==> src/rtl/freq_generator.sv <==
// CSR-programmable square-wave generator: gen_clk period is 2*(HALF_PERIOD+1) clk cycles.
// Define FREQ_GENERATOR_BURST_EN to add BURST_LEN and CTRL.BURST (stop after N rising edges).
module freq_generator #(
  parameter logic [31:0] DEFAULT_HALF_PERIOD = 32'd24,
  parameter logic [31:0] VERSION             = 32'h0001_0000
) (
  input  logic        clk,
  input  logic        reset,
  input  logic [3:0]  csr_address,
  input  logic        csr_read,
  output logic [31:0] csr_readdata,
  input  logic        csr_write,
  input  logic [31:0] csr_writedata,
  output logic        gen_clk,
  output logic        busy
);

  typedef enum logic [1:0] {StIdle, StLow, StHigh, StDone} state_e;

  state_e      state_q, state_d;
  logic        enable_q, enable_d;
  logic [31:0] half_period_q, half_period_d;
  logic [31:0] edge_count_q, edge_count_d;
  logic [31:0] phase_cnt_q, phase_cnt_d;
  logic [31:0] shadow_q, shadow_d;
  logic [31:0] readdata_q, readdata_d;
  logic [31:0] rdata;
  logic        gen_clk_q;
  logic        wr_ctrl, wr_half;
  logic        phase_end;
  logic        burst_hit;
  logic        burst_bit;

  assign wr_ctrl   = csr_write && (csr_address == 4'd0);
  assign wr_half   = csr_write && (csr_address == 4'd1);
  assign phase_end = (phase_cnt_q == shadow_q);

`ifdef FREQ_GENERATOR_BURST_EN
  logic        burst_q, burst_d;
  logic [31:0] burst_len_q, burst_len_d;
  logic        wr_burst_len;

  assign wr_burst_len = csr_write && (csr_address == 4'd4);
  assign burst_bit    = burst_q;
  // Edge count already includes the rising edge of the HIGH phase now ending.
  assign burst_hit    = burst_q && (burst_len_q != 32'd0) && (edge_count_q == burst_len_q);

  always_comb begin
    burst_d     = burst_q;
    burst_len_d = burst_len_q;
    if (wr_ctrl) burst_d = csr_writedata[1];
    if (wr_burst_len) burst_len_d = csr_writedata;
  end

  always_ff @(posedge clk) begin
    if (reset) begin
      burst_q     <= 1'b0;
      burst_len_q <= 32'd0;
    end else begin
      burst_q     <= burst_d;
      burst_len_q <= burst_len_d;
    end
  end
`else
  assign burst_bit = 1'b0;
  assign burst_hit = 1'b0;
`endif

  always_comb begin
    enable_d      = enable_q;
    half_period_d = half_period_q;
    if (wr_ctrl) enable_d = csr_writedata[0];
    if (wr_half) half_period_d = csr_writedata;
  end

  // Reloads sample half_period_q, so a write landing on a boundary applies one phase later.
  always_comb begin
    state_d      = state_q;
    phase_cnt_d  = phase_cnt_q;
    shadow_d     = shadow_q;
    edge_count_d = edge_count_q;
    unique case (state_q)
      StIdle: begin
        if (enable_d) begin
          state_d      = StLow;
          phase_cnt_d  = 32'd0;
          shadow_d     = half_period_q;
          edge_count_d = 32'd0;
        end
      end
      StLow: begin
        if (phase_end) begin
          state_d      = StHigh;
          phase_cnt_d  = 32'd0;
          shadow_d     = half_period_q;
          edge_count_d = edge_count_q + 32'd1;
        end else begin
          phase_cnt_d = phase_cnt_q + 32'd1;
        end
      end
      StHigh: begin
        if (phase_end) begin
          state_d     = burst_hit ? StDone : StLow;
          phase_cnt_d = 32'd0;
          shadow_d    = half_period_q;
        end else begin
          phase_cnt_d = phase_cnt_q + 32'd1;
        end
      end
      StDone: begin
        phase_cnt_d = 32'd0;
      end
      default: begin
        state_d     = StIdle;
        phase_cnt_d = 32'd0;
      end
    endcase
    // Disabling wins in every state, including mid-phase.
    if (!enable_d) begin
      state_d     = StIdle;
      phase_cnt_d = 32'd0;
    end
  end

  always_comb begin
    rdata = 32'd0;
    case (csr_address)
      4'd0:    rdata = {30'd0, burst_bit, enable_q};
      4'd1:    rdata = half_period_q;
      4'd2:    rdata = edge_count_q;
      4'd3:    rdata = VERSION;
`ifdef FREQ_GENERATOR_BURST_EN
      4'd4:    rdata = burst_len_q;
`endif
      default: rdata = 32'd0;
    endcase
    readdata_d = csr_read ? rdata : readdata_q;
  end

  always_ff @(posedge clk) begin
    if (reset) begin
      state_q       <= StIdle;
      enable_q      <= 1'b0;
      half_period_q <= DEFAULT_HALF_PERIOD;
      edge_count_q  <= 32'd0;
      phase_cnt_q   <= 32'd0;
      shadow_q      <= DEFAULT_HALF_PERIOD;
      readdata_q    <= 32'd0;
      gen_clk_q     <= 1'b0;
    end else begin
      state_q       <= state_d;
      enable_q      <= enable_d;
      half_period_q <= half_period_d;
      edge_count_q  <= edge_count_d;
      phase_cnt_q   <= phase_cnt_d;
      shadow_q      <= shadow_d;
      readdata_q    <= readdata_d;
      gen_clk_q     <= (state_d == StHigh);
    end
  end

  assign csr_readdata = readdata_q;
  assign gen_clk      = gen_clk_q;
  assign busy         = (state_q != StIdle);

endmodule
==> config.mk <==
export PLATFORM = ihp-sg13g2
export DESIGN_NAME = freq_generator
export DESIGN_NICKNAME = d
export VERILOG_FILES = /design/src/rtl/freq_generator.sv
export SDC_FILE = /design/constraint.sdc
export NUM_CORES = 1
export LEC_CHECK = 0
export ABC_AREA = 1
export BUFFER_PORTS_ARGS = -buffer_cell sg13g2_buf_2
export CAP_MARGIN = 20
export CORE_UTILIZATION = 30
export DETAILED_ROUTE_END_ITERATION = 7
export HOLD_SLACK_MARGIN = 0.06
export PLACE_DENSITY = 0.54
export SETUP_SLACK_MARGIN = 0.05
export SLEW_MARGIN = 20
export SYNTH_ARGS = -nofsm -noshare
export SYNTH_HDL_FRONTEND = slang
export SYNTH_SLANG_ARGS = --single-unit
==> constraint.sdc <==
create_clock -name clk -period 2.1 [get_ports clk]
set_clock_uncertainty 0.05 [all_clocks]
set_input_delay 0.21 -clock clk [delete_from_list [all_inputs] [get_ports clk]]
set_output_delay 0.21 -clock clk [all_outputs]
set_load 0.02 [all_outputs]
==> ihp-sg13g2_excerpts/config.mk <==
# From ihp-sg13g2/config.mk (excerpt)
# A value set with ?= is a default, which the design's own settings replace.
export DONT_USE_CELLS += \
sg13g2_lgcp_1 \
sg13g2_sighold \
sg13g2_slgcp_1 \
sg13g2_dfrbp_2
export MIN_ROUTING_LAYER    ?= Metal2
export MAX_ROUTING_LAYER    ?= Metal5
==> ihp-sg13g2_excerpts/tech.lef <==
# From ihp-sg13g2/lef/sg13g2_tech.lef (excerpt)
LAYER Metal1
  TYPE ROUTING ;
  DIRECTION HORIZONTAL ;
  PITCH 0.42 ;
  WIDTH 0.16 ;
END Metal1
LAYER Metal2
  TYPE ROUTING ;
  DIRECTION VERTICAL ;
  PITCH 0.48 ;
  WIDTH 0.20 ;
END Metal2
LAYER Metal3
  TYPE ROUTING ;
  DIRECTION HORIZONTAL ;
  PITCH 0.42 ;
  WIDTH 0.20 ;
END Metal3
LAYER Metal4
  TYPE ROUTING ;
  DIRECTION VERTICAL ;
  PITCH 0.48 ;
  WIDTH 0.20 ;
END Metal4
LAYER Metal5
  TYPE ROUTING ;
  DIRECTION HORIZONTAL ;
  PITCH 0.42 ;
  WIDTH 0.20 ;
END Metal5
# From ihp-sg13g2/lef/sg13g2_stdcell.lef (excerpt)
SITE CoreSite
  CLASS CORE ;
  SIZE 0.48 BY 3.78 ;
END CoreSite
==> ihp-sg13g2_excerpts/setRC.tcl <==
# From ihp-sg13g2/setRC.tcl (excerpt)
# Resistance in kohm and capacitance in pF, per um of wire. Final timing uses extracted values instead.
set_layer_rc -layer Metal2 -resistance 2.53519E-03 -capacitance 1.69121E-04
set_layer_rc -layer Metal3 -resistance 1.54329E-03 -capacitance 1.82832E-04
set_layer_rc -layer Metal4 -resistance 6.31424E-04 -capacitance 1.66454E-04
set_layer_rc -layer Metal5 -resistance 6.84051E-04 -capacitance 8.57431E-05
set_wire_rc -signal -resistance 2.07259E-03 -capacitance 1.73072E-04
set_wire_rc -clock -resistance 2.48603E-03 -capacitance 1.44812E-04
==> ihp-sg13g2_excerpts/cells.lib <==
/* An excerpt, not the whole library; the values are those that the flow read. It holds, for a
   selection of cell families, the type with the most instances after synthesis of the first run.
   Some cells of the worst setup path after layout of the first run are included. Some of that
   path's arcs have their delay table, in full. Everything else is left out. */
/* ihp-sg13g2/lib/sg13g2_stdcell_typ_1p20V_25C.lib */
library (sg13g2_stdcell_typ_1p20V_25C) {
  delay_model : table_lookup;
  capacitive_load_unit (1,pf);
  leakage_power_unit : "1pW";
  time_unit : "1ns";
  voltage_unit : "1V";
  nom_temperature : 25;
  nom_voltage : 1.2;
  operating_conditions (sg13g2_stdcell_typ_1p20V_25C) {
    process : 1;
    temperature : 25;
    voltage : 1.2;
  }
  lu_table_template (TIMING_DELAY_7x7ds1) {
    variable_1 : input_net_transition;
    variable_2 : total_output_net_capacitance;
  }
  cell (sg13g2_a21oi_1) {
    area : 9.072;
    cell_leakage_power : 114.477;
    pin (Y) {
      direction : "output";
      function : "!((A1*A2)+B1)";
      max_capacitance : 0.3;
    }
    pin (A1) {
      direction : "input";
      capacitance : 0.00301392;
    }
    pin (A2) {
      direction : "input";
      capacitance : 0.00304949;
    }
    pin (B1) {
      direction : "input";
      capacitance : 0.00287829;
    }
  }
  cell (sg13g2_and2_1) {
    area : 9.072;
    pin (X) {
      direction : "output";
      function : "(A*B)";
      max_capacitance : 0.3;
      timing () {
        related_pin : "A";
        timing_sense : positive_unate;
        timing_type : combinational;
        cell_rise (TIMING_DELAY_7x7ds1) {
          index_1 ("0.0186, 0.0966, 0.174, 0.3294, 0.6408, 1.263, 2.5074");
          index_2 ("0.001, 0.0234, 0.039, 0.0648, 0.108, 0.18, 0.3");
          values ( \
            "0.0662975, 0.135082, 0.178785, 0.250414, 0.370133, 0.569514, 0.901405", \
            "0.0984872, 0.168245, 0.211872, 0.283658, 0.403311, 0.603293, 0.934841", \
            "0.119611, 0.190195, 0.234048, 0.305842, 0.425474, 0.624939, 0.957404", \
            "0.149466, 0.222967, 0.266575, 0.337999, 0.457728, 0.657588, 0.989787", \
            "0.189275, 0.270038, 0.31354, 0.384691, 0.503639, 0.703789, 1.03538", \
            "0.24278, 0.336912, 0.380839, 0.4522, 0.570777, 0.769751, 1.10164", \
            "0.314294, 0.430414, 0.478318, 0.550556, 0.670703, 0.870141, 1.2022" \
          );
        }
      }
    }
    pin (A) {
      direction : "input";
      capacitance : 0.00254256;
    }
    pin (B) {
      direction : "input";
      capacitance : 0.00253612;
    }
  }
  cell (sg13g2_buf_1) {
    area : 7.2576;
    pin (X) {
      direction : "output";
      function : "A";
      max_capacitance : 0.3;
      timing () {
        related_pin : "A";
        timing_sense : positive_unate;
        timing_type : combinational;
        cell_rise (TIMING_DELAY_7x7ds1) {
          index_1 ("0.0186, 0.0966, 0.174, 0.3294, 0.6408, 1.263, 2.5074");
          index_2 ("0.001, 0.0234, 0.039, 0.0648, 0.108, 0.18, 0.3");
          values ( \
            "0.0497009, 0.115315, 0.158891, 0.230819, 0.350969, 0.551218, 0.884669", \
            "0.0829743, 0.149228, 0.192875, 0.26469, 0.385024, 0.585176, 0.91895", \
            "0.103788, 0.170779, 0.214343, 0.286279, 0.406452, 0.606907, 0.940268", \
            "0.132908, 0.202704, 0.246186, 0.317797, 0.437829, 0.63809, 0.971759", \
            "0.172056, 0.249008, 0.292117, 0.363637, 0.483223, 0.683356, 1.01661", \
            "0.224761, 0.315172, 0.358203, 0.429152, 0.5489, 0.747993, 1.08054", \
            "0.295565, 0.406667, 0.45348, 0.525325, 0.64542, 0.845755, 1.1786" \
          );
        }
      }
    }
    pin (A) {
      direction : "input";
      capacitance : 0.00226339;
    }
  }
  cell (sg13g2_dfrbpq_1) {
    area : 48.9888;
    cell_leakage_power : 510.516;
    pin (Q) {
      direction : "output";
      function : "IQ";
      max_capacitance : 0.3;
    }
    pin (CLK) {
      direction : "input";
      capacitance : 0.00276968;
    }
    pin (D) {
      direction : "input";
      capacitance : 0.00141962;
    }
    pin (RESET_B) {
      direction : "input";
      capacitance : 0.00508666;
    }
    ff (IQ,IQN) {
      clear : "RESET_B'";
      clocked_on : "CLK";
      next_state : "D";
    }
  }
  cell (sg13g2_inv_1) {
    area : 5.4432;
    cell_leakage_power : 63.0032;
    pin (Y) {
      direction : "output";
      function : "!(A)";
      max_capacitance : 0.3;
    }
    pin (A) {
      direction : "input";
      capacitance : 0.00286745;
    }
  }
  cell (sg13g2_o21ai_1) {
    area : 9.072;
    cell_leakage_power : 126.64;
    pin (Y) {
      direction : "output";
      function : "!((A1+A2)*B1)";
      max_capacitance : 0.3;
    }
    pin (A1) {
      direction : "input";
      capacitance : 0.00337155;
    }
    pin (A2) {
      direction : "input";
      capacitance : 0.0033406;
    }
    pin (B1) {
      direction : "input";
      capacitance : 0.00320963;
    }
  }
}
# Word level (Yosys, flattened, before mapping)
# Index checks and enable logic that the tools add are counted.
[totals] reg_bits=164 inputBits=40 out_inout_bits=34 word_cells=48
[classes] addsub=2 n_eq_ne=11 muxes=14 n_bitwise=1 reduce_logical=12
[op_table] operator="one-hot mux 32 bit (2 select lines)" count=3
[op_table] operator="2-to-1 mux 32 bit" count=5
[op_table] operator="one-hot mux 32 bit (4 select lines)" count=1
[op_table] operator="adder 32 x 1 -> 32 bit (second input constant)" count=2
[op_table] operator="equality test 32 bit" count=1
[op_table] operator="equality test 4 x 2 -> 1 bit (second input constant)" count=2
[op_table] operator="equality test 2 bit (second input constant)" count=3
[op_table] operator="2-to-1 mux 2 bit" count=3
[op_table] operator="one-hot mux 2 bit (3 select lines)" count=1
[op_table] operator="AND reduction 3 bit" count=2
[op_table] operator="nonzero test 2 bit" count=3
[op_table] operator="OR reduction 2 bit" count=3
[op_table] operator="equality test 4 x 1 -> 1 bit (second input constant)" count=1
[op_table] operator="zero test 4 bit" count=1
[op_table] operator="!= test 2 bit (second input constant)" count=2
[op_table] operator="equality test 2 x 1 -> 1 bit (second input constant)" count=1
[op_table] operator="logical AND 1 bit" count=2
[op_table] operator="zero test 2 bit" count=1
[op_table] operator="!= test 2 x 1 -> 1 bit (second input constant)" count=1
[op_table] operator="2-to-1 mux 1 bit" count=1
[op_table] operator="inverter 1 bit" count=1

# Logic depth before layout (Yosys ltp)
# Gate-level depths: netlist of the first run.
[depth] depth_word=5 ltp_mapped=20 ltp_nobuf=20

# Least setup slack after synthesis of the first run
# OpenSTA, ideal clock, no wires.
[synth_path] path_type="flip-flop to flip-flop" start="register phase_cnt_q[0]" end="register phase_cnt_q[31]" setup_ns=0.126 arrival_ns=1.759 required_ns=1.924 slack_ns=0.165 path_stages_with_launch=16 path_buffers=1 synth_period_minus_slack_ns=1.935 cell_sequence="dfrbpq_1 nand2_2 nor3_2 nand4_1 nor3_1 nand4_1 nor3_1 nand4_1 nor3_1 nand3_1 nor3_2 nand3_1 buf_4 nor3_2 nand3_1 a21oi_1"
[synth_via] elab_chain_len=3 word_cells_on_any_way=4 cone_classes="1 x add/sub; 1 x eq/ne; 2 x mux"
[synth_rtl] item="start, declared" line="24" rtl="logic [31:0] phase_cnt_q, phase_cnt_d;"
[synth_rtl] item="start signal, assigned" line="155" rtl="phase_cnt_q <= phase_cnt_d;"
[synth_rtl] item="adder 32 x 1 -> 32 bit / equality test 32 bit (equally long branches)" line="98, 107, 36"
[synth_rtl] item="2-to-1 mux 32 bit *" line="92, 102"
[synth_rtl] item="one-hot mux 32 bit (2 select lines) *" line="82" rtl="unique case (state_q)"
# Every way passes the cells marked *; elsewhere a longest branch is shown, timed or not.
# A chain may end at the register's enable or synchronous reset.

# Worst setup path in the final report of the first run
[layout_path] start="register edge_count_q[0]" end="register edge_count_q[24]"
[layout_via] elab_chain_len=3
[layout_rtl] item="start, declared" line="23" rtl="logic [31:0] edge_count_q, edge_count_d;"
[layout_rtl] item="start signal, assigned" line="154" rtl="edge_count_q <= edge_count_d;"
[layout_rtl] item="adder 32 x 1 -> 32 bit" line="96" rtl="edge_count_d = edge_count_q + 32'd1;"
[layout_rtl] item="2-to-1 mux 32 bit" line="92" rtl="if (phase_end) begin"
[layout_rtl] item="one-hot mux 32 bit (2 select lines)" line="82"
# No other way between the ends. The select of a mux whose other input is x is not followed.

# Cells and area after synthesis of the first run, for the excerpt's cell types
[synth_cells_by_type] cell="dfrbpq_1" count=164 total_area_um2=8034.2
[synth_cells_by_type] cell="a21oi_1" count=119 total_area_um2=1079.6
[synth_cells_by_type] cell="o21ai_1" count=104 total_area_um2=943.5
[synth_cells_by_type] cell="inv_1" count=104 total_area_um2=566.1
[synth_cells_by_type] cell="buf_1" count=47 total_area_um2=341.1
[synth_cells_by_type] cell="and2_1" count=4 total_area_um2=36.3
[synth_cells_by_type] cell="other types (26)" count=302 total_area_um2=3030.4
[synth_cells_by_type] cell="total" count=844 total_area_um2=14031.1

# Slew, load and delay along the final worst setup path of the first run
# Extracted parasitics: loads include the wires, and delays are computed at the effective capacitance, not at the whole load.
[layout_launch] path_type="flip-flop to flip-flop" launch_clock_arrival_ns=0.3695
[layout_arcs] cell="dfrbpq_2" pins="CLK -> Q" edge_in_out="rise -> rise" input_wire_delay_ns=0.0000 input_slew_ns=0.0264 load_cap_pF=0.0154 cell_delay_ns=0.1936 t_out_ns=0.5632
[layout_arcs] cell="nand2_2" pins="B -> Y" edge_in_out="rise -> fall" input_wire_delay_ns=0.0002 input_slew_ns=0.0442 load_cap_pF=0.0104 cell_delay_ns=0.0628 t_out_ns=0.6262
[layout_arcs] cell="nor2_2" pins="A -> Y" edge_in_out="fall -> rise" input_wire_delay_ns=0.0001 input_slew_ns=0.0444 load_cap_pF=0.0106 cell_delay_ns=0.0766 t_out_ns=0.7029
[layout_arcs] cell="nand2_2" pins="A -> Y" edge_in_out="rise -> fall" input_wire_delay_ns=0.0002 input_slew_ns=0.0609 load_cap_pF=0.0108 cell_delay_ns=0.0631 t_out_ns=0.7662
[layout_arcs] cell="nor3_2" pins="B -> Y" edge_in_out="fall -> rise" input_wire_delay_ns=0.0001 input_slew_ns=0.0509 load_cap_pF=0.0078 cell_delay_ns=0.1057 t_out_ns=0.8719
[layout_arcs] cell="nand4_1" pins="A -> Y" edge_in_out="rise -> fall" input_wire_delay_ns=0.0001 input_slew_ns=0.0865 load_cap_pF=0.0092 cell_delay_ns=0.1473 t_out_ns=1.0193
[layout_arcs] cell="nor4_2" pins="D -> Y" edge_in_out="fall -> rise" input_wire_delay_ns=0.0001 input_slew_ns=0.1375 load_cap_pF=0.0065 cell_delay_ns=0.1300 t_out_ns=1.1494
[layout_arcs] cell="buf_1" pins="A -> X" edge_in_out="rise -> rise" input_wire_delay_ns=0.0000 input_slew_ns=0.1270 load_cap_pF=0.0100 cell_delay_ns=0.1178 t_out_ns=1.2672
[layout_arcs] cell="nand2_2" pins="B -> Y" edge_in_out="rise -> fall" input_wire_delay_ns=0.0001 input_slew_ns=0.0518 load_cap_pF=0.0147 cell_delay_ns=0.0751 t_out_ns=1.3424
[layout_arcs] cell="nor3_2" pins="B -> Y" edge_in_out="fall -> rise" input_wire_delay_ns=0.0002 input_slew_ns=0.0716 load_cap_pF=0.0082 cell_delay_ns=0.1140 t_out_ns=1.4566
[layout_arcs] cell="and2_1" pins="A -> X" edge_in_out="rise -> rise" input_wire_delay_ns=0.0001 input_slew_ns=0.0910 load_cap_pF=0.0086 cell_delay_ns=0.1199 t_out_ns=1.5767
[layout_arcs] cell="nand2_2" pins="A -> Y" edge_in_out="rise -> fall" input_wire_delay_ns=0.0000 input_slew_ns=0.0483 load_cap_pF=0.0138 cell_delay_ns=0.0661 t_out_ns=1.6428
[layout_arcs] cell="nor3_2" pins="C -> Y" edge_in_out="fall -> rise" input_wire_delay_ns=0.0002 input_slew_ns=0.0567 load_cap_pF=0.0080 cell_delay_ns=0.0898 t_out_ns=1.7327
[layout_arcs] cell="and2_2" pins="A -> X" edge_in_out="rise -> rise" input_wire_delay_ns=0.0001 input_slew_ns=0.0889 load_cap_pF=0.0122 cell_delay_ns=0.1341 t_out_ns=1.8669
[layout_arcs] cell="nand2_2" pins="A -> Y" edge_in_out="rise -> fall" input_wire_delay_ns=0.0001 input_slew_ns=0.0437 load_cap_pF=0.0164 cell_delay_ns=0.0705 t_out_ns=1.9376
[layout_arcs] cell="nor3_2" pins="C -> Y" edge_in_out="fall -> rise" input_wire_delay_ns=0.0001 input_slew_ns=0.0667 load_cap_pF=0.0094 cell_delay_ns=0.0991 t_out_ns=2.0368
[layout_arcs] cell="buf_2" pins="A -> X" edge_in_out="rise -> rise" input_wire_delay_ns=0.0001 input_slew_ns=0.0978 load_cap_pF=0.0112 cell_delay_ns=0.1098 t_out_ns=2.1467
[layout_arcs] cell="nand4_1" pins="A -> Y" edge_in_out="rise -> fall" input_wire_delay_ns=0.0000 input_slew_ns=0.0366 load_cap_pF=0.0040 cell_delay_ns=0.0870 t_out_ns=2.2338
[layout_arcs] cell="nor2b_1" pins="B_N -> Y" edge_in_out="fall -> fall" input_wire_delay_ns=0.0000 input_slew_ns=0.0922 load_cap_pF=0.0022 cell_delay_ns=0.0935 t_out_ns=2.3273
[layout_path_end] arrival_ns=2.3274 required_ns=2.3046 slack_ns=-0.0227

==> run summary, run 1 <==
The run finished, with violations left. The checks that failed: fanout limit, setup timing. In this run the remaining antenna-violating nets after routing total 0.

The floorplan step defined a die boundary enclosing 63,100 µm². The detailed placer's ending HPWL is 23.1 mm, and the number of buffers inserted by port buffering is 73. The leakage power of the design came out at 1770 nW.

Total number of vias: 6,791. The number of setup violations in the final report is 4. Detail-routed via count per cell: 5.38. The terminus of the critical flop-to-flop path was edge_count_q[24]. Total count of hold-check failures in the final report: 0. 0 antenna diodes ended up in the layout. The path class of the tightest hold or removal check is in2reg. Following the worst setup path forward leads to its endpoint at edge_count_q[24]. Type of the worst setup path: reg2reg.

In this run, the number of DRC markers left after iteration 0 of detailed routing was 243. The worst path uses 101% of the clock period. Entering global routing, the biggest net connects 17 pins.

The worst setup path is launched from a register. Measured along the y axis, the die boundary spans 251 µm. The startpoint identified for the worst register-to-register timing path is edge_count_q[0].

Net switching is 15.8% of the power. Mean area per synthesized cell: 16.6 µm². The register clock-pin slew on the reported worst setup and hold paths came out at 0.03 ns. Leaving out fill and tap cells, the most frequent cells in the layout are sg13g2_tiehi, sg13g2_dfrbpq_1, sg13g2_a21oi_1, sg13g2_buf_1, sg13g2_o21ai_1. The first-pass detailed-route iteration total is 4, and the maximum ir drop on the vdd rail is 74.1 mV. At the later pin of the worst-skew pair, clock insertion delay measures 0.37 ns. TritonCTS built the clock tree. The total CTS buffers was 49; the cell row count was 56. The cell with the largest stage delay on the worst path was sg13g2_dfrbpq_2. Max-cap violations in this run came to 0.

The placed instances occupy a cell area of 16,300 µm². The initial utilization of the core area, before any placement, comes to 30.7%. The worst-case setup margin in the final layout was -0.0227 ns; the share of power burned in registers was 54.5%. Proportion of synthesized chip area in sequential cells: 57.3%. After detailed placement, the design holds a cell count of 1,123. Cell internal power was estimated by the tool at 6.70 mW. The floorplan step defined a core boundary enclosing 45,700 µm². The worst setup path is captured at a register.

The cell seen most often among critical-path stages was sg13g2_nand2_2. Headroom to the max-slew limit came out at 85.3%. The post-layout instance count excluding filler cells is 1,263, and the number of buffers and inverters on the critical path is 2.

The tools report the part of the total power dissipated in combinational logic as 4.0%. Maximum fanout count along the critical path: 4. The number of distinct library cell variants in the gate-level netlist after synthesis was 32; the number of global-route vias before repair was 6,997. Traced cell by cell, the critical path runs through nand2_2, nor2_2, nand2_2, nor3_2, nand4_1, nor4_2, buf_1, nand2_2, nor3_2, and2_1, nand2_2, nor3_2, and2_2, nand2_2, nor3_2, buf_2, nand4_1, nor2b_1. At the end of routability-driven placement, the weighted congestion stood at 0.499.

The total number of cells along the worst setup path is 18, and the arrival time at the worst endpoint is 2.33 ns. The logs give 30.2 mm for the detailed-route wire length and 0 for the tap cell count. Based on the critical path, the design can be clocked at up to 0.471 GHz. The number of cell instances on the worst register-to-register path was 18. For this design the ratio of total power to cell area is 419 nW/µm². In this design, the largest share of critical-path delay is due to simple AND/OR/NAND/NOR gates.

The run gives 5 as the number of levels the H-tree was split into. Summing all non-filler instances in the final layout gives an area of 19,000 µm². For the max-slew violation total from the final report, the log shows 0. Synthesis produced a netlist whose cell count is 844. Summed over all layers, the global routing overflow is 0. The worst path in the final design needs a cycle of 2.12 ns, including I/O delays and setup. The largest stage delay on the critical path came out at 0.19 ns.

The setup check on the worst reg-to-reg path leaves a slack of -0.02 ns. After detailed routing, the number of remaining DRC violations is 0. At the pin with the least slew margin, the transition time is 0.369 ns.

The root buffer selected by CTS was sg13g2_buf_8. The tools report the synthesis warning total as 1. The number of I/O pins is 74, and the die boundary width is 251 µm. The most used flip-flop cell after synthesis is sg13g2_dfrbpq_1. Post-synth design cell area: 14,000 µm². For the number of buffers on the longest clock path, the log shows 3.

For the CTS sink count, the log shows 164. The power share of the clock group was 41.5%. The analysis attributes to net switching a power of 1.25 mW. In this run the worst setup path begins at edge_count_q[0]. For the global-route wire length before repair, the log shows 45.6 mm. OpenSTA, run right after detailed placement, puts the worst setup slack at 0.00856 ns. The library cell used most frequently in the layout, excluding fill and tap cells, is sg13g2_tiehi. Counting flops and latches in the post-synthesis netlist gives 164. In the global route stage, overall resource usage came out at 6.30%.

At the worst endpoint, the required time is 2.30 ns. The number of max-fanout violations in the final report is 1, and the area growth from synthesis to layout is 35.3%. The number of antenna violations at the first check in global routing was 0.

In the final layout, the share of cells above drive strength 1 is 17.8%. Setup repair after global routing could not meet its margin everywhere. After detailed routing, the average wire length per cell comes to 23.9 µm.

The final layout contains 1,301 nets.
## power groups by stage
stage / Combinational [mW] / Sequential (mW) / Clock (mW)
global placement: 0.272 / 4.37 / 0
finish: 0.318 / 4.34 / 3.30
floorplan: 0.145 / 4.38 / 0
CTS: 0.314 / 4.34 / 3.34
global route: 0.358 / 4.34 / 3.49
detailed placement: 0.274 / 4.37 / 0
## how the worst min path moves through the flow
| stage | from | endpoint | depth (start not counted) |
|---|---|---|---|
| after global placement | edge_count_q[2] | edge_count_q[2] | 1 |
| after floorplan | edge_count_q[2] | edge_count_q[2] | 1 |
| after detailed placement | edge_count_q[2] | edge_count_q[2] | 1 |
| after global routing | csr_address[1] | csr_readdata[0] | 5 |
| after CTS | csr_address[1] | csr_readdata[0] | 5 |
| final | csr_address[0] | csr_readdata[5] | 4 |
## state kept, by name (all words and copies together) (netlist names)
register       flops
gen_clk            1
enable_q           1
csr_readdata      32
phase_cnt_q       32
shadow_q          32
half_period_q     32
state_q            2
edge_count_q      32
## through the flow
step | hold slack, ns | utilization [%] | TNS, ns | power [mW]
4_1_cts | 0.0781 | 40.6 | 0 | 7.99
2_1_floorplan | 0.214 | - | 0 | 4.52
6_report | 0.0937 | 41.5 | -0.0392 | 7.96
3_3_place_gp | 0.232 | 35.6 | 0 | 4.65
5_1_grt | 0.0971 | 41.5 | -1.58 | 8.19
3_5_place_dp | 0.235 | 35.6 | 0 | 4.65
## worst register-to-register path, stage by stage (launching register included)
cell,delay (ns)
sg13g2_dfrbpq_2,0.19
sg13g2_nand2_2,0.06
sg13g2_nor2_2,0.08
sg13g2_nand2_2,0.06
sg13g2_nor3_2,0.11
sg13g2_nand4_1,0.15
sg13g2_nor4_2,0.13
sg13g2_buf_1,0.12
sg13g2_nand2_2,0.08
sg13g2_nor3_2,0.11
sg13g2_and2_1,0.12
sg13g2_nand2_2,0.07
sg13g2_nor3_2,0.09
sg13g2_and2_2,0.13
sg13g2_nand2_2,0.07
sg13g2_nor3_2,0.10
sg13g2_buf_2,0.11
sg13g2_nand4_1,0.09
sg13g2_nor2b_1,0.09
## per-layer routing
metal   share of wire (%)  wire, µm  GRT usage (%)  vias to the layer above
Metal5              0.023         7              0                        -
Metal4                1.3       396              0                        2
Metal3                 45     13600           10.7                       64
Metal2                 54     16200           14.8                     3025
Metal1                  -         -              -                     3700
## cell families after synthesis
logic type / after synthesis / share of synthesized area [%]
flip-flops: 164 / 57.3
AO/OA/AOI/OAI: 270 / 18.2
other: 1 / 0.0517
XOR/XNOR: 27 / 2.79
buffers and inverters: 157 / 6.88
AND/OR/NAND/NOR: 225 / 14.8
## final cells by class
type	count	area [µm²]
fillers	2847	26700
clock buffers	49	1500
tie cells	164	1190
repair buffers	252	2490
flip-flops and latches	164	8050
multi-input cells	522	5120
clock inverters	4	21.8
inverters	108	604
## synthesized netlist by cell type, drive strengths merged (3+ instances only)
master  count  area [µm²]
a221oi      7         102
xor2       15         218
and3        3        38.1
xnor2      12         174
a21oi     119        1080
nor3       57         611
dfrbpq    164        8030
and2        5        47.2
nor4        6        76.2
o21ai     104         943
nor2       61         454
buf        49         370
nand2b      9        81.6
nand3       9        81.6
inv       108         595
nor2b       8        76.2
nand2      48         396
nand4      16         174
a22oi      39         423
## what timing repair did
action | CTS | global route
setup buffers | 22 | 36
hold buffers | 34 | 0
resized for setup | 1 | 45
endpoints found under the hold margin | 36 | 0
endpoints found under the setup margin | 5 | 31
pin swaps | 6 | 25
(Power assumes the default switching activity.)
==> run 2, diff against run 1 <==
Settings changed: ABC_AREA 1 to not set, PLACE_DENSITY 0.54 to 0.53.
==> run summary, run 2 <==
The flow ran to the end, but the final reports show violations. The final reports fail on fanout limit. The global-route wire length before repair was 62.2 mm. The worst setup path is captured at a register. In the routed design, unresolved DRC markers number 0. The cell row count is 64, and the top achievable clock speed is 0.534 GHz. Input and output buffers added on the ports amount to 73. For the starting density of the core, the log shows 30.5%. The worst pin sits at a relative slew slack of 85.1%. In this run the worst path has a maximum fanout of 8. Detailed placement finished with a half-perimeter wire length of 31.6 mm.

The min-delay analysis places its worst path in the category in2reg. Setup repair after global routing left no endpoint under its margin. After layout, the design draws a total of 8.22 mW. The worst setup timing slack at the placement stage came out at 0.175 ns. The logs give 0 for the number of setup violations in the final report and 2420 nW for the leakage power of the design. TritonCTS built the clock tree.

The first-pass detailed-route iteration total is 5. The routed layout has 8,919 vias. Dividing the detail-routed wire length by the instance count gives 26.6 µm.

For the area of the multi-input gates, the log shows 8530 µm². After detailed routing, the wire length on Metal2 is 20.8 mm. Dividing total power by cell area gives a power density of 374 nW/µm². The first routing iteration left 521 violations.

For this design the top-level I/O count stands at 74. The routed design could run at a clock period as short as 1.87 ns. For this run the aggregate overflow at the end of global routing stands at 0. The worst setup path is launched from a primary input. The netlist uses 35 different library cells. The library cell with the largest summed area after synthesis was sg13g2_dfrbpq_1. The maximum ir drop on the vdd rail came out at 8.40 mV. Compared with the post-synthesis result, the final layout area differs by 21.9%. By startpoint and endpoint, the worst setup path is classified as in2reg. The tools report the root buffer selected by CTS as sg13g2_buf_8. In the global route stage, overall resource usage came out at 6.78%. Among all cell types in the netlist, the one instantiated most often is sg13g2_dfrbpq_1. The total CTS buffers was 49; the area of the die was 78,600 µm². The net count of the finished layout is 1,545, and the share of post-route cells with drive strength above 1 is 10.1%. During tapcell insertion the tool placed 0 well taps. The synthesis warning total is 1. The clock drives 164 sinks. The H-tree generated during clock tree synthesis spans 5 levels. Transition at the pin with the smallest max-transition slack: 0.373 ns. For the worst slack on hold paths, the log shows 0.190 ns. The reported max-cap violation count came out at 0. The number of diodes added for antenna fixing is 0. Leaving out fill and tap cells, the most frequent cells in the layout are sg13g2_dfrbpq_1, sg13g2_tiehi, sg13g2_buf_1, sg13g2_nor3_1, sg13g2_buf_2. The count of nets left with antenna violations once routing finished came out at 0.

The floorplan step set the die width to 280 µm. The total count of hold-check failures in the final report came out at 0. The number of max-fanout violations in the final report is 1.

Setup slack closes at 0.228 ns. The core region is 59,200 µm². Entering global routing, the biggest net connects 17 pins. Adding up every negative setup slack in the final design gives 0 ns.

The clock passes through at most 3 buffers. The post-CTS setup buffer count was 0; the final cycle utilization of the critical path was 89.2%. The post-synth design cell area was 18,000 µm². Sorting the synthesized cells by area gives the leading types as sg13g2_dfrbpq_1, sg13g2_nor3_1, sg13g2_xor2_1, sg13g2_a21oi_1, sg13g2_mux2_1.

The most common flop cell mapped by yosys is sg13g2_dfrbpq_1. The y dimension of the die works out to 280 µm. Counting flops and latches in the post-synthesis netlist gives 164. The routed design uses 18.5 mm of Metal3 wire.

Registers take 8030 µm². The register clock-pin slew on the reported worst setup and hold paths is 0.03 ns, and the arrival time at the worst endpoint is 2.07 ns. Routability-driven placement finished with a final weighted congestion of 0.524.

The clock latency on the worst-skew pair was 0.37 ns. The detail-routed via count per cell is 5.92. The number of global-route vias before repair was 9,177.

The detailed-routed wire length on Metal4 was 773 µm; the mean area per synthesized cell was 15.8 µm². The proportion of synthesized chip area in sequential cells is 44.5%. The number of antenna violations at the first check in global routing came out at 0. The share of synthesized area in the top cell type comes to 44.5%. The max-slew violation total from the final report was 0; the instance count of the mapped netlist was 1,144. Counting the fill cells in the layout gives 3,836.

Data on the critical path is required at its endpoint by 2.30 ns. The run gives 40.1 mm as the detailed-route wire length. The commonest cells after synthesis are sg13g2_dfrbpq_1, sg13g2_nor3_1, sg13g2_nor2_1.
-- run 2: changes by cell type in the layout (fill, tap and decap cells not counted), moves of 45 or more --
cell / before / now
sg13g2_o21ai_1: 104 / 5
sg13g2_nor3_1: 39 / 102
sg13g2_inv_1: 103 / 44
sg13g2_nor2b_1: 6 / 62
sg13g2_a21oi_1: 117 / 65
sg13g2_nand2_1: 32 / 77
-- run 2: repair_timing --
action / CTS / global route
hold endpoints to repair: 34 / 0
hold buffers: 35 / 0
gates resized for setup: 0 / 1
endpoints found under the setup margin: 0 / 3
-- run 2: path summary, 6_finish.rpt --
path	from	end	slack [ns]	depth (start not counted)
worst max-delay path	csr_address[3]	shadow_q[14]	0.23	9
worst min-delay path	csr_read	csr_readdata[16]	0.19	4
worst max register to register	phase_cnt_q[15]	edge_count_q[15]	0.33	7
worst min register to register	half_period_q[2]	half_period_q[2]	0.26	2
-- run 2: layout make-up --
type,count,area share [%]
clock inverters,4,0.0989
clock buffers,49,6.83
flip-flops and latches,164,36.5
repair buffers,274,11.4
multi-input cells,812,38.8
inverters,40,0.989
tie cells,164,5.41
-- run 2: cells by family (layout without fill, tap and decap cells) --
group,count (synthesis),after routing,synth area share [%]
flops,164,164,44.5
simple gates,577,577,30.5
other cells,1,164,0.0402
mux,32,32,3.22
compound gates,142,142,8.65
xor+xnor,61,61,4.91
buf+inv,167,367,8.19
-- run 2: report_power, final --
group | total (mW) | switching, mW | internal (mW)
clock network | 3.36 | 1.09 | 2.27
logic | 0.542 | 0.334 | 0.207
registers | 4.32 | 0.0306 | 4.29
-- run 2: critical path: stages --
cell and delay, ns:
sg13g2_dlygate4sd3_1 0.36, sg13g2_buf_2 0.09, sg13g2_nor3_1 0.24, sg13g2_nand4_1 0.32
sg13g2_nand2_1 0.24, sg13g2_buf_8 0.14, sg13g2_buf_1 0.13, sg13g2_a221oi_1 0.12
sg13g2_or4_1 0.22
-- run 2: per-stage QoR --
stage / area [µm²] / instances / utilization [%]
floorplan: 19200 / 1307 / -
global placement: 19900 / 1419 / 33.6
detailed placement: 19900 / 1419 / 33.6
CTS: 22000 / 1507 / 37.2
global route: 22000 / 1507 / 37.2
finish: 22000 / 1507 / 37.2
-- run 2: per-layer routing --
layer	vias up	share of wire (%)	GRT usage (%)
Metal1	4728	-	-
Metal2	4042	52	16.2
Metal3	149	46	11.3
Metal4	0	1.9	0
Metal5	-	0	0
==> run 3, diff against run 2 <==
Settings changed: CELL_PAD_IN_SITES_DETAIL_PLACEMENT set to 0, CELL_PAD_IN_SITES_GLOBAL_PLACEMENT set to 2, PLACE_DENSITY 0.53 to 0.7, SETUP_SLACK_MARGIN 0.05 to 0.02.
==> run summary, run 3 (synthesized netlist as in run 2, its figures left out) <==
For the total CTS buffers, the log shows 49. Cell type group with the largest total delay on the critical path: buffers and inverters. The run gives 1 as the number of max-fanout violations in the final report. The flow ran to the end, but the final reports show violations.

The floorplan step defined a die boundary enclosing 78,600 µm². In the final design database the tool counted 1,546 nets. Setup total negative slack on the finished layout was measured at 0 ns.

The leakage power of the design came out at 2410 nW. The worst register-to-register path has a depth of 9. Global routing used 6.95% of the available tracks across all layers. For this run, the number of standard cells in the final layout without fillers is 1,508. Cells with a size suffix above 1 make up 9.81% of the layout.

The terminus of the critical flop-to-flop path was phase_cnt_q[5]. The area growth from synthesis to layout is 22.0%. The tools report the Metal2 wire length as 21.5 mm. In this run the most critical hold path is launched from csr_write. The detail-routed via count per cell is 5.86.

The launch instance of the worst register-to-register path was phase_cnt_q[15]. The first global-routing pass estimated 63.1 mm of wire. For the reported max-cap violation count, the log shows 0. Setup violations remaining at the end of the flow were counted as 0. The logs give 17 for the largest net degree at the start of global routing and 2.06 ns for the arrival time at the worst endpoint. The remaining global-route overflow is 0, and the transition at the pin with the smallest max-transition slack is 0.380 ns. The maximum ir drop on the vdd rail is 8.70 mV. The run gives 0 as the number of diodes added for antenna fixing. The longest clock path from root to sink contains 3 buffers. The later pin in the worst-skew pair is clocked with a latency of 0.38 ns.

The cell with the largest stage delay on the worst path is sg13g2_nor4_1. Number of antenna violations at the first check in global routing: 0. Minimum period implied by the final worst setup slack: 1.86 ns. The detailed placer's ending HPWL is 32.7 mm. Total number of vias: 8,843.

The detail-routed net length per standard cell is 27.1 µm, and the register clock-pin slew on the reported worst setup and hold paths is 0.03 ns. The detailed-route wire length is 40.9 mm. For hold timing, the worst endpoint is half_period_q[22].

The pre-antenna-repair detailed-routing pass consisted of 4 iterations. For the placed cell count, the log shows 1,420. For this design, the sink count on the clock tree is 164. The cell seen most often among critical-path stages is sg13g2_buf_1. The run gives 0 as the total count of hold-check failures in the final report.

Together, buffers and inverters on the worst path number 4. In this run the tightest slew margin relative to its limit is 84.8%. For the detailed-routed wire length on Metal3, the log shows 19.0 mm. The detailed router finished its first iteration with 437 violations.

The top achievable clock speed is 0.538 GHz, and the starting density of the core is 30.5%. Worst hold path depth: 4. 74 I/O pins were placed. During tapcell insertion the tool placed 0 well taps. Traced cell by cell, the critical path runs through xor2_1, nor4_1, nand4_1, buf_1, buf_1, o21ai_1, buf_8, buf_1, nor2_1.

STA classifies the critical path startpoint as a register. On the worst path, the slowest cell contributes a delay of 0.26 ns. The final reports fail on fanout limit. After floorplanning, the core was sized to cover 59,200 µm². The library cells used most frequently in the layout, excluding fill and tap cells, are sg13g2_dfrbpq_1, sg13g2_tiehi, sg13g2_buf_1, sg13g2_nor3_1, sg13g2_buf_2.

The die boundary width works out to 280 µm. The data required time at the worst endpoint was 2.30 ns. The min-delay analysis places its worst path in the category in2reg. For this design the ratio of total power to cell area is 373 nW/µm². In this run the register-to-register setup slack is 0.24 ns. The worst setup path is of the reg2reg kind.

Detailed routing placed a total of 377 µm of wire on Metal4. The worst path uses 88.5% of the clock period. The critical path capture point type was a register. The y dimension of the die came out at 280 µm. At the end of routability-driven placement, the weighted congestion stood at 0.521. Setup repair after global routing left no endpoint under its margin. In this run the remaining antenna-violating nets after routing total 0. The number of levels the H-tree was split into was 5. The cell sitting at the root of the clock tree is a sg13g2_buf_8. TritonCTS built the clock tree.

For the max-slew violation total from the final report, the log shows 0. The run gives 9,263 as the number of global-route vias before repair. The maximum fanout count along the critical path was 8; the number of buffers inserted by port buffering was 73. The logs give 0 for the detailed-route DRC error count and 64 for the cell row count.
run 3: stage by stage:
step	hold WS, ns	power [mW]	util, %	worst slack [ns]	instance area [µm²]
global route	0.131	8.47	37.2	0.0835	22000
detailed placement	0.252	4.86	33.6	0.160	19900
finish	0.130	8.21	37.2	0.241	22000
CTS	0.0928	8.27	37.2	0.199	22000
global placement	0.251	4.86	33.6	0.201	19900
floorplan	0.236	4.73	-	0.696	19200
run 3: routing by layer:
layer | GRT usage (%) | up-vias | share of wire [%]
Metal5 | 0 | - | 0
Metal3 | 11.8 | 95 | 46
Metal4 | 0 | 0 | 0.92
Metal2 | 16.4 | 4013 | 53
Metal1 | - | 4735 | -
run 3: what timing repair did:
action / in CTS / in global routing
hold endpoints to repair: 35 / 0
setup endpoints to repair: 0 / 1
hold buffers: 35 / 0
resized for setup: 0 / 1
setup buffers: 0 / 0
run 3: cell type report:
class / instances / area (µm²)
timing repair buffer: 275 / 2520
clock buffer: 49 / 1500
inverter: 40 / 218
clock inverter: 4 / 21.8
tie: 164 / 1190
fill: 3861 / 37200
sequential: 164 / 8030
multi-input combinational: 812 / 8530
run 3: worst max path at each step:
stage / start / to / slack, ns / cells after the start
2_1_floorplan: phase_cnt_q[6] / shadow_q[10] / 0.70 / 9
3_3_place_gp: csr_address[2] / edge_count_q[17] / 0.20 / 8
3_5_place_dp: csr_address[2] / edge_count_q[31] / 0.16 / 8
4_1_cts: csr_address[3] / edge_count_q[31] / 0.20 / 9
5_1_grt: edge_count_q[5] / edge_count_q[31] / 0.08 / 5
6_report: phase_cnt_q[15] / phase_cnt_q[5] / 0.24 / 9
run 3: power breakdown:
group | internal (mW) | switching, mW
logic | 0.206 | 0.338
clock network | 2.27 | 1.08
registers | 4.29 | 0.0306
run 3: worst register-to-register path, delay by kind of cell (launching register included):
| kind | cells | stage delay (ns) |
|---|---|---|
| xor+xnor | 1 | 0.12 |
| compound gates | 1 | 0.15 |
| flops | 1 | 0.22 |
| simple gates | 3 | 0.50 |
| buf+inv | 4 | 0.69 |
